[config.mk]
export PLATFORM = asap7
export DESIGN_NAME = flit_forwarder
export DESIGN_NICKNAME = d
export VERILOG_FILES = /design/src/rtl/flit_forwarder.sv
export SDC_FILE = /design/constraint.sdc
export NUM_CORES = 1
export LEC_CHECK = 0
export ABC_AREA = 1
export BUFFER_PORTS_ARGS = -buffer_cell BUFx4_ASAP7_75t_R
export CELL_PAD_IN_SITES_DETAIL_PLACEMENT = 0
export CELL_PAD_IN_SITES_GLOBAL_PLACEMENT = 1
export CORE_ASPECT_RATIO = 1.5
export CORE_MARGIN = 2
export CORE_UTILIZATION = 39
export CORNER = TC
export CTS_CLUSTER_SIZE = 25
export DETAILED_ROUTE_END_ITERATION = 12
export HOLD_SLACK_MARGIN = 6.0
export PLACE_DENSITY_LB_ADDON = 0.1
export REMOVE_ABC_BUFFERS = 1
export SETUP_SLACK_MARGIN = 5.0
export SLEW_MARGIN = 20
export SYNTH_ARGS = -nofsm -noshare
export SYNTH_HDL_FRONTEND = slang
export SYNTH_SLANG_ARGS = --single-unit
[constraint.sdc]
# times in ps, capacitances in fF
create_clock -name clock -period 280 [get_ports clock]
set_input_delay 14 -clock clock [delete_from_list [all_inputs] [get_ports clock]]
set_output_delay 14 -clock clock [all_outputs]
set_load 3 [all_outputs]
[src/rtl/flit_forwarder.sv]
// Read-side controller for one router input port: drains the port buffer,
// requests a route per packet and streams header, size and payload flits.
`ifndef TAM_FLIT
`define TAM_FLIT 16
`endif
`ifndef TAM_BUFFER
`define TAM_BUFFER 4
`endif

module flit_forwarder #(
    parameter int WIDTH = `TAM_FLIT,
    parameter int DEPTH = `TAM_BUFFER
) (
    input  logic                     clock,
    input  logic                     reset,
    input  logic [WIDTH-1:0]         head,
    input  logic [$clog2(DEPTH):0]   counter,
    output logic                     pull,
    output logic                     h,
    input  logic                     ack_h,
    output logic [WIDTH-1:0]         data_out,
    output logic                     data_av,
    input  logic                     data_ack,
    output logic                     sender,
    output logic                     eop
);

    typedef enum logic [2:0] {
        S_IDLE,
        S_ROUTE,
        S_HDR,
        S_SIZE,
        S_PAYLOAD
    } state_t;

    state_t           state;
    logic [WIDTH-1:0] remaining;
    logic             nonempty;
    logic             size_zero;
    logic             last_payload;

    assign nonempty     = (counter != '0);
    assign size_zero    = (head == '0);
    assign last_payload = (remaining == WIDTH'(1));

    // Flits are presented straight from the buffer front: no output latency.
    assign data_out = head;
    assign data_av  = sender & nonempty;
    assign pull     = data_av & data_ack;
    assign eop      = pull & (((state == S_SIZE) & size_zero) |
                              ((state == S_PAYLOAD) & last_payload));

    always_ff @(posedge clock or posedge reset) begin
        if (reset) begin
            state     <= S_IDLE;
            remaining <= '0;
            h         <= 1'b0;
            sender    <= 1'b0;
        end else begin
            case (state)
                S_IDLE: begin
                    if (nonempty) begin
                        h     <= 1'b1;
                        state <= S_ROUTE;
                    end
                end
                S_ROUTE: begin
                    if (ack_h) begin
                        h      <= 1'b0;
                        sender <= 1'b1;
                        state  <= S_HDR;
                    end
                end
                S_HDR: begin
                    if (pull)
                        state <= S_SIZE;
                end
                S_SIZE: begin
                    if (pull) begin
                        remaining <= head;
                        if (size_zero) begin
                            sender <= 1'b0;
                            state  <= S_IDLE;
                        end else begin
                            state <= S_PAYLOAD;
                        end
                    end
                end
                S_PAYLOAD: begin
                    // remaining only moves on an accepted flit, so underflow stalls hold it
                    if (pull) begin
                        remaining <= remaining - WIDTH'(1);
                        if (last_payload) begin
                            sender <= 1'b0;
                            state  <= S_IDLE;
                        end
                    end
                end
                default: begin
                    h      <= 1'b0;
                    sender <= 1'b0;
                    state  <= S_IDLE;
                end
            endcase
        end
    end

endmodule
==> impl_results.md, run 1 <==
* Critical path data arrival time at 259 ps
* Routed length on M2 at 211 microns
* Via count of the first global-routing pass at 2096
* Weighted congestion at the end of routability-driven global placement at 0.5488
* Number of cells produced by synthesis at 224
* Total power density per cell area at 18830 mW/mm^2
* First-pass iteration count of the detailed router at 2
* Number of vias in the routed layout at 2074
* Final number of max-transition violations at 0
* Total of max-cap violations at 0
* Number of H-tree levels at 1
* Standard cell core area at 64.56 sq um
* Final worst path period need at 273.1 ps
* Share of total power in sequential cells at 29.9%
* Crit share post-route at 97.55%
* Distinct cell type count after synthesis at 27
* Maximum clock frequency at 3661 MHz
* Vertical die dimension at 14.12 microns
* Cells taking the most area after synthesis: DFFASRHQNx1_ASAP7_75t_R (30%), NOR2x1_ASAP7_75t_R (12%), NAND2x1_ASAP7_75t_R (11%)
* Largest area contributor in the netlist: DFFASRHQNx1_ASAP7_75t_R
* Row count at 36
* Per-instance average area after synthesis at 0.1189 sq um
* Setup TNS at 0 ps
* HPWL Detailed at 492.8 microns
* Sum of M3 wire segment lengths after detailed routing at 331 microns
* Result of the run: finished, final reports clean
* Cell Int Power at 355.9 uW
* Die extent in x at 10.75 microns
* Violation count after the first detailed-route iteration at 10
* Standby leakage power at 26.62 nW
* Overall Global Routing Usage at 5.073%
* First-pass GRT wire length at 1001 microns
* Nets at 330
* Total CTS buffers at 3
* Critical Path Sink Type: primary output
* Total routed wirelength at 611 microns
* Setup Viol. Count Final at 0
* M4 wire length at 38 microns
* Clock network latency to the later pin of the worst-skew pair at 49 ps
* Max Fanout on Critical Path at 6
* Clock power share at 6.3%
* Top routing layer used: M5
* Switching fraction of total power at 46.88%
* Inserted Diodes at 0
* Layout overhead on the synthesized area at 33.63%
* Cell total after placement at 349
* Post-route clock skew at 5.228 ps
* Type of the most critical hold path: input port to flip-flop
* Multi-input logic area at 15.62 sq um
* Slew margin rel. at 41.05%
* Filler Cells Inserted at 393
* Share of Yosys cell area claimed by the top area cell type at 29.90%
* Part of the power in combinational logic at 63.8%
* Final number of hold-violating endpoints at 0
* Average via count per standard cell at 5.487
* Post-Place Cell Area at 33.14 sq um
* Post-detailed-route count of antenna-violating nets at 0
* Max VDD drop at 0.003669 V
* Starting density of the core at 41.24%
* Maximum number of pins on one net before global-route repair at 22
* RSZ-0062 raised after global routing: true
* Root buffer selected by CTS: BUFx2_ASAP7_75t_R
* Clock tree from TritonCTS: built
* Slew @ Worst Pin at 188.6 ps
* Clk sink count at 21
* Area of the die at 151.7 sq um
* Worst Setup Start Kind: flip-flop
* Share of post-route cells with drive strength above 1 at 34.97%
* Count of pins on the block boundary at 44
* Sequential cell area at 7.961 sq um
* Clock-pin slew reported for the worst setup and hold paths after clock tree synthesis at 38 ps
* Total power of the final layout at 670.0 uW
* Final Instance Area at 35.58 sq um
* Post-detailed-route DRC marker count at 0
* Buffer depth of the longest clock path at 2
* Global route total overflow at 0
* Start-to-end type of the worst setup path: flip-flop to primary output
* Required time of the critical path at 266 ps
* Number of buffers added on ports at 43
* Share of synthesized area occupied by flip-flops and latches at 29.90%
* Mapped Area at 26.62 sq um
* Fin cells at 378
* Yosys warning count at 1
* NetSw at 314.1 uW
* WL/cell at 1.616 microns
* Seq cells post-synth at 21
==> power groups by stage <==
stage / Combinational (mW) / Sequential (mW) / Clock [mW]
finish: 0.428 / 0.200 / 0.0422
global route: 0.452 / 0.204 / 0.0457
CTS: 0.418 / 0.202 / 0.0432
detailed placement: 0.393 / 0.206 / 0
global placement: 0.394 / 0.206 / 0
floorplan: 0.298 / 0.204 / 0
==> sequential cells by signal, indices dropped and copies added, names as in the netlist <==
| register | flops |
|---|---|
| h | 1 |
| sender | 1 |
| remaining | 16 |
| state | 3 |
==> placed cells by master, fill, tap and decap left out, types with 5 or more instances in the layout <==
| cell type | netlist | final |
|---|---|---|
| AND2x2_ASAP7_75t_R | 6 | 6 |
| BUFx2_ASAP7_75t_R | 18 | 18 |
| AO21x1_ASAP7_75t_R | 18 | 18 |
| BUFx4_ASAP7_75t_R | 0 | 42 |
| INVx1_ASAP7_75t_R | 21 | 19 |
| NOR2x1_ASAP7_75t_R | 36 | 36 |
| BUFx3_ASAP7_75t_R | 2 | 22 |
| DFFASRHQNx1_ASAP7_75t_R | 21 | 21 |
| INVx2_ASAP7_75t_R | 3 | 5 |
| TIEHIx1_ASAP7_75t_R | 1 | 21 |
| OAI21x1_ASAP7_75t_R | 20 | 20 |
| NAND2x1_ASAP7_75t_R | 32 | 31 |
| OA21x2_ASAP7_75t_R | 7 | 7 |
| AOI21x1_ASAP7_75t_R | 14 | 14 |
==> per-stage QoR <==
step           utilization, %  hold WS (ps)  setup slack [ps]
2_1_floorplan               -         20.50            -60.62
3_3_place_gp            51.33         48.89             11.27
3_5_place_dp            51.33         48.68             12.37
4_1_cts                 53.97         6.037             5.882
5_1_grt                 55.10         6.249            0.1493
6_report                55.10         6.932             6.856
==> Yosys cell counts (all sizes together) <==
library cell  instances
AND2                  6
AND3                  4
AND4                  2
AO21                 18
AOI21                14
AOI211                1
AOI22                 2
BUF                  22
DFFASRHQN            21
INV                  25
NAND2                32
NAND3                 3
NOR2                 38
NOR3                  1
OA21                  7
OAI21                20
OAI22                 2
OR3                   3
OR4                   2
TIEHI                 1
==> critical path, stage by stage, from the launching register on <==
cell and delay (ps):
DFFASRHQNx1_ASAP7_75t_R 86, INVx3_ASAP7_75t_R 16, AND3x4_ASAP7_75t_R 34, AND4x1_ASAP7_75t_R 32
OA21x2_ASAP7_75t_R 23, BUFx6f_ASAP7_75t_R 18
==> metal layers <==
metal | track usage [%] | vias to the layer above
M6 | 0 | 0
M3 | 11.53 | 79
M2 | 9.726 | 1109
M4 | 1.468 | 32
M7 | 0 | -
M5 | 1.656 | 0
M1 | - | 854
==> kinds of logic after synthesis <==
kind of cell	Yosys count	synth area share, %
and+or+nand+nor	91	32.09
buffers and inverters	47	11.50
DFF	21	29.90
AOI/OAI and AO/OA	64	26.34
other	1	0.1643
==> path summary, 6_finish.rpt <==
kind | from | end | slack, ps | cells past startpoint
setup reg to reg | state[1] | remaining[15] | 13 | 7
hold / removal | head[13] | remaining[13] | 7 | 4
hold reg to reg | h | h | 54 | 1
max in group asynchronous | reset | remaining[14] | 233 | 2
setup / recovery | state[2] | eop | 7 | 5
min in group asynchronous | reset | state[2] | 16 | 2
==> cell type report <==
cell class / count / area share (%)
well taps: 72 / 5.902
inverters: 25 / 3.361
clock buffers: 4 / 0.8197
flip-flops and latches: 21 / 22.38
multi-input cells: 155 / 43.89
tie cells: 21 / 2.582
repair buffers: 80 / 21.07
==> timing repair <==
action / 4_1_cts / 5_1_grt
setup buffers: 6 / 5
gates resized for setup: 3 / 3
pin swaps: 3 / 5
endpoints found under the hold margin: 10 / 3
endpoints found under the setup margin: 1 / 6
hold buffers: 11 / 3
Power figures use the tool's default switching activity.
==> inputs of run 2 (changes only) <==
--- a/config.mk
+++ b/config.mk
@@ -17,6 +17,7 @@
 export DETAILED_ROUTE_END_ITERATION = 12
 export HOLD_SLACK_MARGIN = 6.0
 export PLACE_DENSITY_LB_ADDON = 0.1
+export RECOVER_POWER = 100
 export REMOVE_ABC_BUFFERS = 1
 export SETUP_SLACK_MARGIN = 5.0
 export SLEW_MARGIN = 20
==> impl_results.md, run 2 (same netlist as run 1, synthesis figures left out) <==
* Result of the run: finished, final reports clean
* Part of the power in combinational logic at 63.7% (about the same)
* Clock power share at 6.3% (about the same)
* Total CTS buffers at 3 (unchanged)
* Final worst path period need at 272.8 ps (-0.3766 ps)
* Slew @ Worst Pin at 188.5 ps (-0.08655 ps)
* Cells on worst reg2reg path at 9 (+2)
* Required time of the critical path at 266 ps (about the same)
* Global route total overflow at 0 (unchanged)
* Clock network latency to the later pin of the worst-skew pair at 49 ps (about the same)
* Via count of the first global-routing pass at 2096 (unchanged)
* Peak per-stage delay on the critical path at 86 ps (about the same)
* NetSw at 313.0 uW (-0.33%)
* Worst Slack Setup Final at 7.233 ps (+0.3766 ps)
* Crit share post-route at 97.42% (-0.13 points)
* Inserted Diodes at 0 (unchanged)
* Critical Path Start: state[2]
* Standard cell core area at 64.56 sq um (unchanged)
* Slowest-stage cell, CP: DFFASRHQNx1_ASAP7_75t_R
* Register containing the most flip-flops in the final layout: remaining
* Starting density of the core at 41.24% (unchanged)
* Type of the most critical hold path: input port to flip-flop
* Worst Setup Start Kind: flip-flop
* Final number of max-transition violations at 0 (unchanged)
* Post-detailed-route DRC marker count at 0 (unchanged)
* Slew margin rel. at 41.08% (about the same)
* Buffer depth of the longest clock path at 2 (unchanged)
* Total routed wirelength at 611 microns (unchanged)
* Root buffer selected by CTS: BUFx2_ASAP7_75t_R
* Flip-flop count of the largest register, all copies and words added at 16 (unchanged)
* Maximum clock frequency at 3666 MHz (+0.14%)
* Weighted congestion at the end of routability-driven global placement at 0.5488 (unchanged)
* Start point of the worst hold path: head[13]
* Die extent in x at 10.75 microns (unchanged)
* Max Fanout on Critical Path at 6 (unchanged)
* Clock-pin slew reported for the worst setup and hold paths after clock tree synthesis at 38 ps (about the same)
* Standby leakage power at 26.35 nW (-1.0%)
* Filler Cells Inserted at 394 (+0.25%)
* Post-route clock skew at 5.226 ps (-0.001980 ps)
* Total of max-cap violations at 0 (unchanged)
* Cell Int Power at 353.0 uW (-0.82%)
* Crit Reg-Reg Endpoint: remaining[4]
* WL/cell at 1.616 microns (unchanged)
* Start-to-end type of the worst setup path: flip-flop to primary output
* Overall Global Routing Usage at 5.073% (unchanged)
* Final Instance Area at 35.49 sq um (-0.25%)
* Clock tree from TritonCTS: built
* Clk sink count at 21 (unchanged)
* Violation count after the first detailed-route iteration at 11 (+1)
* Post-placement setup slack at 12.37 ps (unchanged)
* Share of total power in sequential cells at 30.0% (about the same)
* Critical path data arrival time at 259 ps (about the same)
* Post-detailed-route count of antenna-violating nets at 0 (unchanged)
* Last element of the critical path: eop
* Post-Place Cell Area at 33.14 sq um (unchanged)
* HPWL Detailed at 492.8 microns (unchanged)
* Number of vias in the routed layout at 2072 (-0.096%)
* Post-route worst hold slack at 6.936 ps (+0.004200 ps)
* Area of the die at 151.7 sq um (unchanged)
* Switching fraction of total power at 47.00% (+0.12 points)
* Share of post-route cells with drive strength above 1 at 34.64% (-0.33 points)
* Vertical die dimension at 14.12 microns (unchanged)
* Top flop regs: remaining x16, state x3
* Row count at 36 (unchanged)
* Count of pins on the block boundary at 44 (unchanged)
* Layout overhead on the synthesized area at 33.30%
* Commonest non-fill, non-tap cells in the layout: BUFx4_ASAP7_75t_R (42), NOR2x1_ASAP7_75t_R (36), NAND2x1_ASAP7_75t_R (31), BUFx2_ASAP7_75t_R (23)
* Number of buffers added on ports at 43 (unchanged)
* First-pass GRT wire length at 1001 microns (unchanged)
* Maximum number of pins on one net before global-route repair at 22 (unchanged)
* Fin cells at 378 (unchanged)
* Setup Viol. Count Final at 0 (unchanged)
* Leading cell type in the layout, fill and taps excluded: BUFx4_ASAP7_75t_R
* Nets at 330 (unchanged)
* Number of H-tree levels at 1 (unchanged)
* Critical Path Sink Type: primary output
* RSZ-0062 raised after global routing: true
* Ordered cell list for the critical path: INVx3 > AND3x4 > AND4x1 > OA21x2 > BUFx6f
* Total power density per cell area at 18770 mW/mm^2 (-0.34%)
* Final number of hold-violating endpoints at 0 (unchanged)
* Final core utilization at 54.97% (-0.14 points)
* Max VDD drop at 0.003633 V (-0.97%)
* First-pass iteration count of the detailed router at 2 (unchanged)
* Cell total after placement at 349 (unchanged)
* Average via count per standard cell at 5.481 (about the same)
* Reg-to-reg slack, setup at 11 ps (-3 ps)
* FF-to-FF Start: state[1]
-- run 2: changes by cell type in the layout (fill, tap and decap cells not counted) --
cell	before	now
BUFx3_ASAP7_75t_R	22	17
BUFx2_ASAP7_75t_R	18	23
INVx1_ASAP7_75t_R	19	20
INVx2_ASAP7_75t_R	5	4
-- run 2: final cells by class --
type	count	area [sq um]	area share [%]
timing repair buffer	80	7.421	20.91
tie	21	0.9185	2.588
tap	72	2.100	5.916
inverter	25	1.181	3.328
clock buffer	4	0.2916	0.8217
sequential	21	7.961	22.43
multi-input combinational	155	15.62	44.00
-- run 2: worst max-delay path: cells and delay by family (launching register included) --
kind	cells	cell delay, ps
flops	1	86
compound gates	1	23
buf+inv	2	33
simple gates	2	66
-- run 2: worst min-delay path by stage --
stage / slack [ps] / cells past startpoint / to
after floorplan: 21 / 2 / remaining[0]
after global placement: 49 / 3 / remaining[0]
after detailed placement: 49 / 3 / remaining[0]
after CTS: 6 / 4 / remaining[14]
after global routing: 6 / 4 / remaining[3]
final: 7 / 4 / remaining[13]
-- run 2: what timing repair did --
action / in CTS / in global routing
gates cloned: 0 / 0
gates resized for setup: 3 / 3
hold endpoints to repair: 10 / 3
setup buffers: 6 / 5
hold buffers: 11 / 3
pin swaps: 3 / 5
setup endpoints to repair: 1 / 6
-- run 2: layer usage --
layer	track usage, %	wire length, microns
M2	9.726	210
M3	11.53	332
M4	1.468	38
M5	1.656	30
M6	0	0
M7	0	0
-- run 2: power by group through the flow --
stage               Sequential [mW]  Combinational, mW  Clock [mW]
floorplan                     0.204              0.298           0
global placement              0.206              0.394           0
detailed placement            0.206              0.393           0
CTS                           0.202              0.418      0.0432
global route                  0.204              0.448      0.0457
finish                        0.200              0.424      0.0422
-- run 2: stage by stage --
stage                     setup TNS [ps]  total power, mW
after floorplan                   -554.8           0.5020
after global routing                   0           0.6978
after detailed placement               0           0.5995
after global placement                 0           0.5998
after CTS                              0           0.6630
final                                  0           0.6660
==> inputs of run 3 (changes only) <==
--- a/config.mk
+++ b/config.mk
@@ -16,7 +16,7 @@
 export CTS_CLUSTER_SIZE = 25
 export DETAILED_ROUTE_END_ITERATION = 12
 export HOLD_SLACK_MARGIN = 6.0
-export PLACE_DENSITY_LB_ADDON = 0.1
+export PLACE_DENSITY = 0.81
 export RECOVER_POWER = 100
 export REMOVE_ABC_BUFFERS = 1
 export SETUP_SLACK_MARGIN = 5.0
==> impl_results.md, run 3 (same netlist as run 1, synthesis figures left out) <==
* Post-route clock skew at 4.261 ps (-0.9650 ps)
* Root buffer selected by CTS: BUFx2_ASAP7_75t_R
* Final number of hold-violating endpoints at 0 (unchanged)
* Via count of the first global-routing pass at 2089 (-0.33%)
* Violation count after the first detailed-route iteration at 24 (+13)
* Maximum clock frequency at 3624 MHz (-1.2%)
* Register containing the most flip-flops in the final layout: remaining
* Top flop regs: remaining x16, state x3
* Buffer depth of the longest clock path at 2 (unchanged)
* Crit share post-route at 98.56% (+1.1 points)
* Start-to-end type of the worst setup path: flip-flop to flip-flop
* Die extent in x at 10.75 microns (unchanged)
* First-pass iteration count of the detailed router at 2 (unchanged)
* Post-detailed-route count of antenna-violating nets at 0 (unchanged)
* Final worst path period need at 276.0 ps (+3.200 ps)
* Vertical die dimension at 14.12 microns (unchanged)
* Start point of the worst hold path: head[4]
* Type of the most critical hold path: input port to flip-flop
* Number of H-tree levels at 1 (unchanged)
* Post-Place Cell Area at 33.17 sq um (about the same)
* Required time of the critical path at 314 ps (+48 ps)
* RSZ-0062 raised after global routing: true
* First-pass GRT wire length at 962 microns (-3.9%)
* Count of pins on the block boundary at 44 (unchanged)
* Sequential cell area at 7.961 sq um (unchanged)
* Total power density per cell area at 18780 mW/mm^2 (about the same)
* Critical path data arrival time at 310 ps (+51 ps)
* Filler Cells Inserted at 379 (-3.8%)
* Final Instance Area at 36.90 sq um (+4.0%)
* Flip-flop count of the largest register, all copies and words added at 16 (unchanged)
* Clock-pin slew reported for the worst setup and hold paths after clock tree synthesis at 37 ps (about the same)
* Clk sink count at 21 (unchanged)
* Global route total overflow at 0 (unchanged)
* Area of the die at 151.7 sq um (unchanged)
* Nets at 338 (+2.4%)
* Total routed wirelength at 602 microns (-1.5%)
* Total of max-cap violations at 0 (unchanged)
* Critical Path Sink Type: flip-flop
* Commonest non-fill, non-tap cells in the layout: BUFx4_ASAP7_75t_R (42), NOR2x1_ASAP7_75t_R (35), NAND2x1_ASAP7_75t_R (31), BUFx2_ASAP7_75t_R (23)
* Result of the run: finished, final reports clean
* Cells on worst reg2reg path at 9 (unchanged)
* Routed length on M2 at 201 microns (-4.3%)
* Slew @ Worst Pin at 185.8 ps (-2.776 ps)
* HPWL Detailed at 483.6 microns (-1.9%)
* FF-to-FF Start: state[2]
* Critical Path Start: state[2]
* WL/cell at 1.560 microns (-3.5%)
* Leading cell type in the layout, fill and taps excluded: BUFx4_ASAP7_75t_R
* Multi-input logic area at 15.67 sq um (+0.37%)
* M4 wire length at 50 microns (+32%)
* Post-route worst hold slack at 8.034 ps (+1.098 ps)
* Number of cells traversed by the worst hold path at 4 (unchanged)
* Standard cell core area at 64.56 sq um (unchanged)
* Sum of M3 wire segment lengths after detailed routing at 321 microns (-3.3%)
* Average via count per standard cell at 5.544 (+1.1%)
* Max VDD drop at 0.003605 V (-0.78%)
* Post-detailed-route DRC marker count at 0 (unchanged)
* Max Fanout on Critical Path at 8 (+2)
* Weighted congestion at the end of routability-driven global placement at 0.5820 (+6.0%)
* Layout overhead on the synthesized area at 38.61%
* Final number of max-transition violations at 0 (unchanged)
* Top routing layer used: M5
* Standby leakage power at 29.33 nW (+11%)
* Inserted Diodes at 0 (unchanged)
* Total CTS buffers at 3 (unchanged)
* Overall Global Routing Usage at 4.844% (-0.23 points)
* Worst Setup Start Kind: flip-flop
* Maximum number of pins on one net before global-route repair at 22 (unchanged)
* Number of vias in the routed layout at 2140 (+3.3%)
* Setup Viol. Count Final at 0 (unchanged)
* Total power of the final layout at 693.0 uW (+4.1%)
* Row count at 36 (unchanged)
* Clock network latency to the later pin of the worst-skew pair at 48 ps (about the same)
* Clock tree from TritonCTS: built
* Share of post-route cells with drive strength above 1 at 36.62% (+2.0 points)
* Number of buffers added on ports at 43 (unchanged)
* Slew margin rel. at 41.95% (+0.87 points)
* Starting density of the core at 41.24% (unchanged)
==> run 3: cell type report <==
class | instances | area share [%]
repair buffers | 88 | 23.75
flip-flops and latches | 21 | 21.57
inverters | 25 | 3.240
multi-input cells | 155 | 42.47
tie cells | 21 | 2.489
well taps | 72 | 5.689
clock buffers | 4 | 0.7902
==> run 3: power by group <==
part,internal [mW],total [mW],leakage [nW],switching (mW)
clock network,0.0146,0.0422,0.273,0.0275
logic,0.207,0.456,25.4,0.249
registers,0.153,0.195,3.70,0.0414
total,0.375,0.693,29.3,0.318
==> run 3: through the flow <==
step / TNS, ps / utilization (%) / instances / worst slack [ps]
after floorplan: -554.8 / - / 222 / -60.62
after global placement: 0 / 51.38 / 348 / 12.69
after detailed placement: 0 / 51.38 / 348 / 11.90
after CTS: 0 / 55.47 / 378 / 4.016
after global routing: -9.981 / 57.16 / 386 / -3.730
final: 0 / 57.16 / 386 / 4.033
==> run 3: worst paths after layout <==
path,to,slack (ps)
setup / recovery,remaining[7],4
hold / removal,remaining[4],8
setup reg to reg,remaining[7],4
hold reg to reg,h,55
max in group asynchronous,remaining[1],232
min in group asynchronous,remaining[9],11
==> run 3: layer usage <==
layer  vias to the layer above  track usage (%)
M1                         870                -
M2                        1151            9.159
M3                          95            10.72
M4                          24            1.631
M5                           0            1.873
M6                           0                0
M7                           -                0
==> run 3: timing repair <==
action | CTS | global route
setup buffers | 10 | 5
resized for setup | 6 | 8
endpoints found under the setup margin | 1 | 16
hold buffers | 16 | 3
endpoints found under the hold margin | 10 | 3
pin swaps | 3 | 8
==> run 3: worst max-delay path, cell delays in order, from the launching register on <==
cell and delay (ps):
DFFASRHQNx1_ASAP7_75t_R 75, INVx3_ASAP7_75t_R 14, AND3x4_ASAP7_75t_R 32, BUFx12f_ASAP7_75t_R 21
NOR2x2_ASAP7_75t_R 13, NOR2x2_ASAP7_75t_R 16, BUFx6f_ASAP7_75t_R 25, BUFx12f_ASAP7_75t_R 20
AO21x1_ASAP7_75t_R 19, OA21x2_ASAP7_75t_R 21
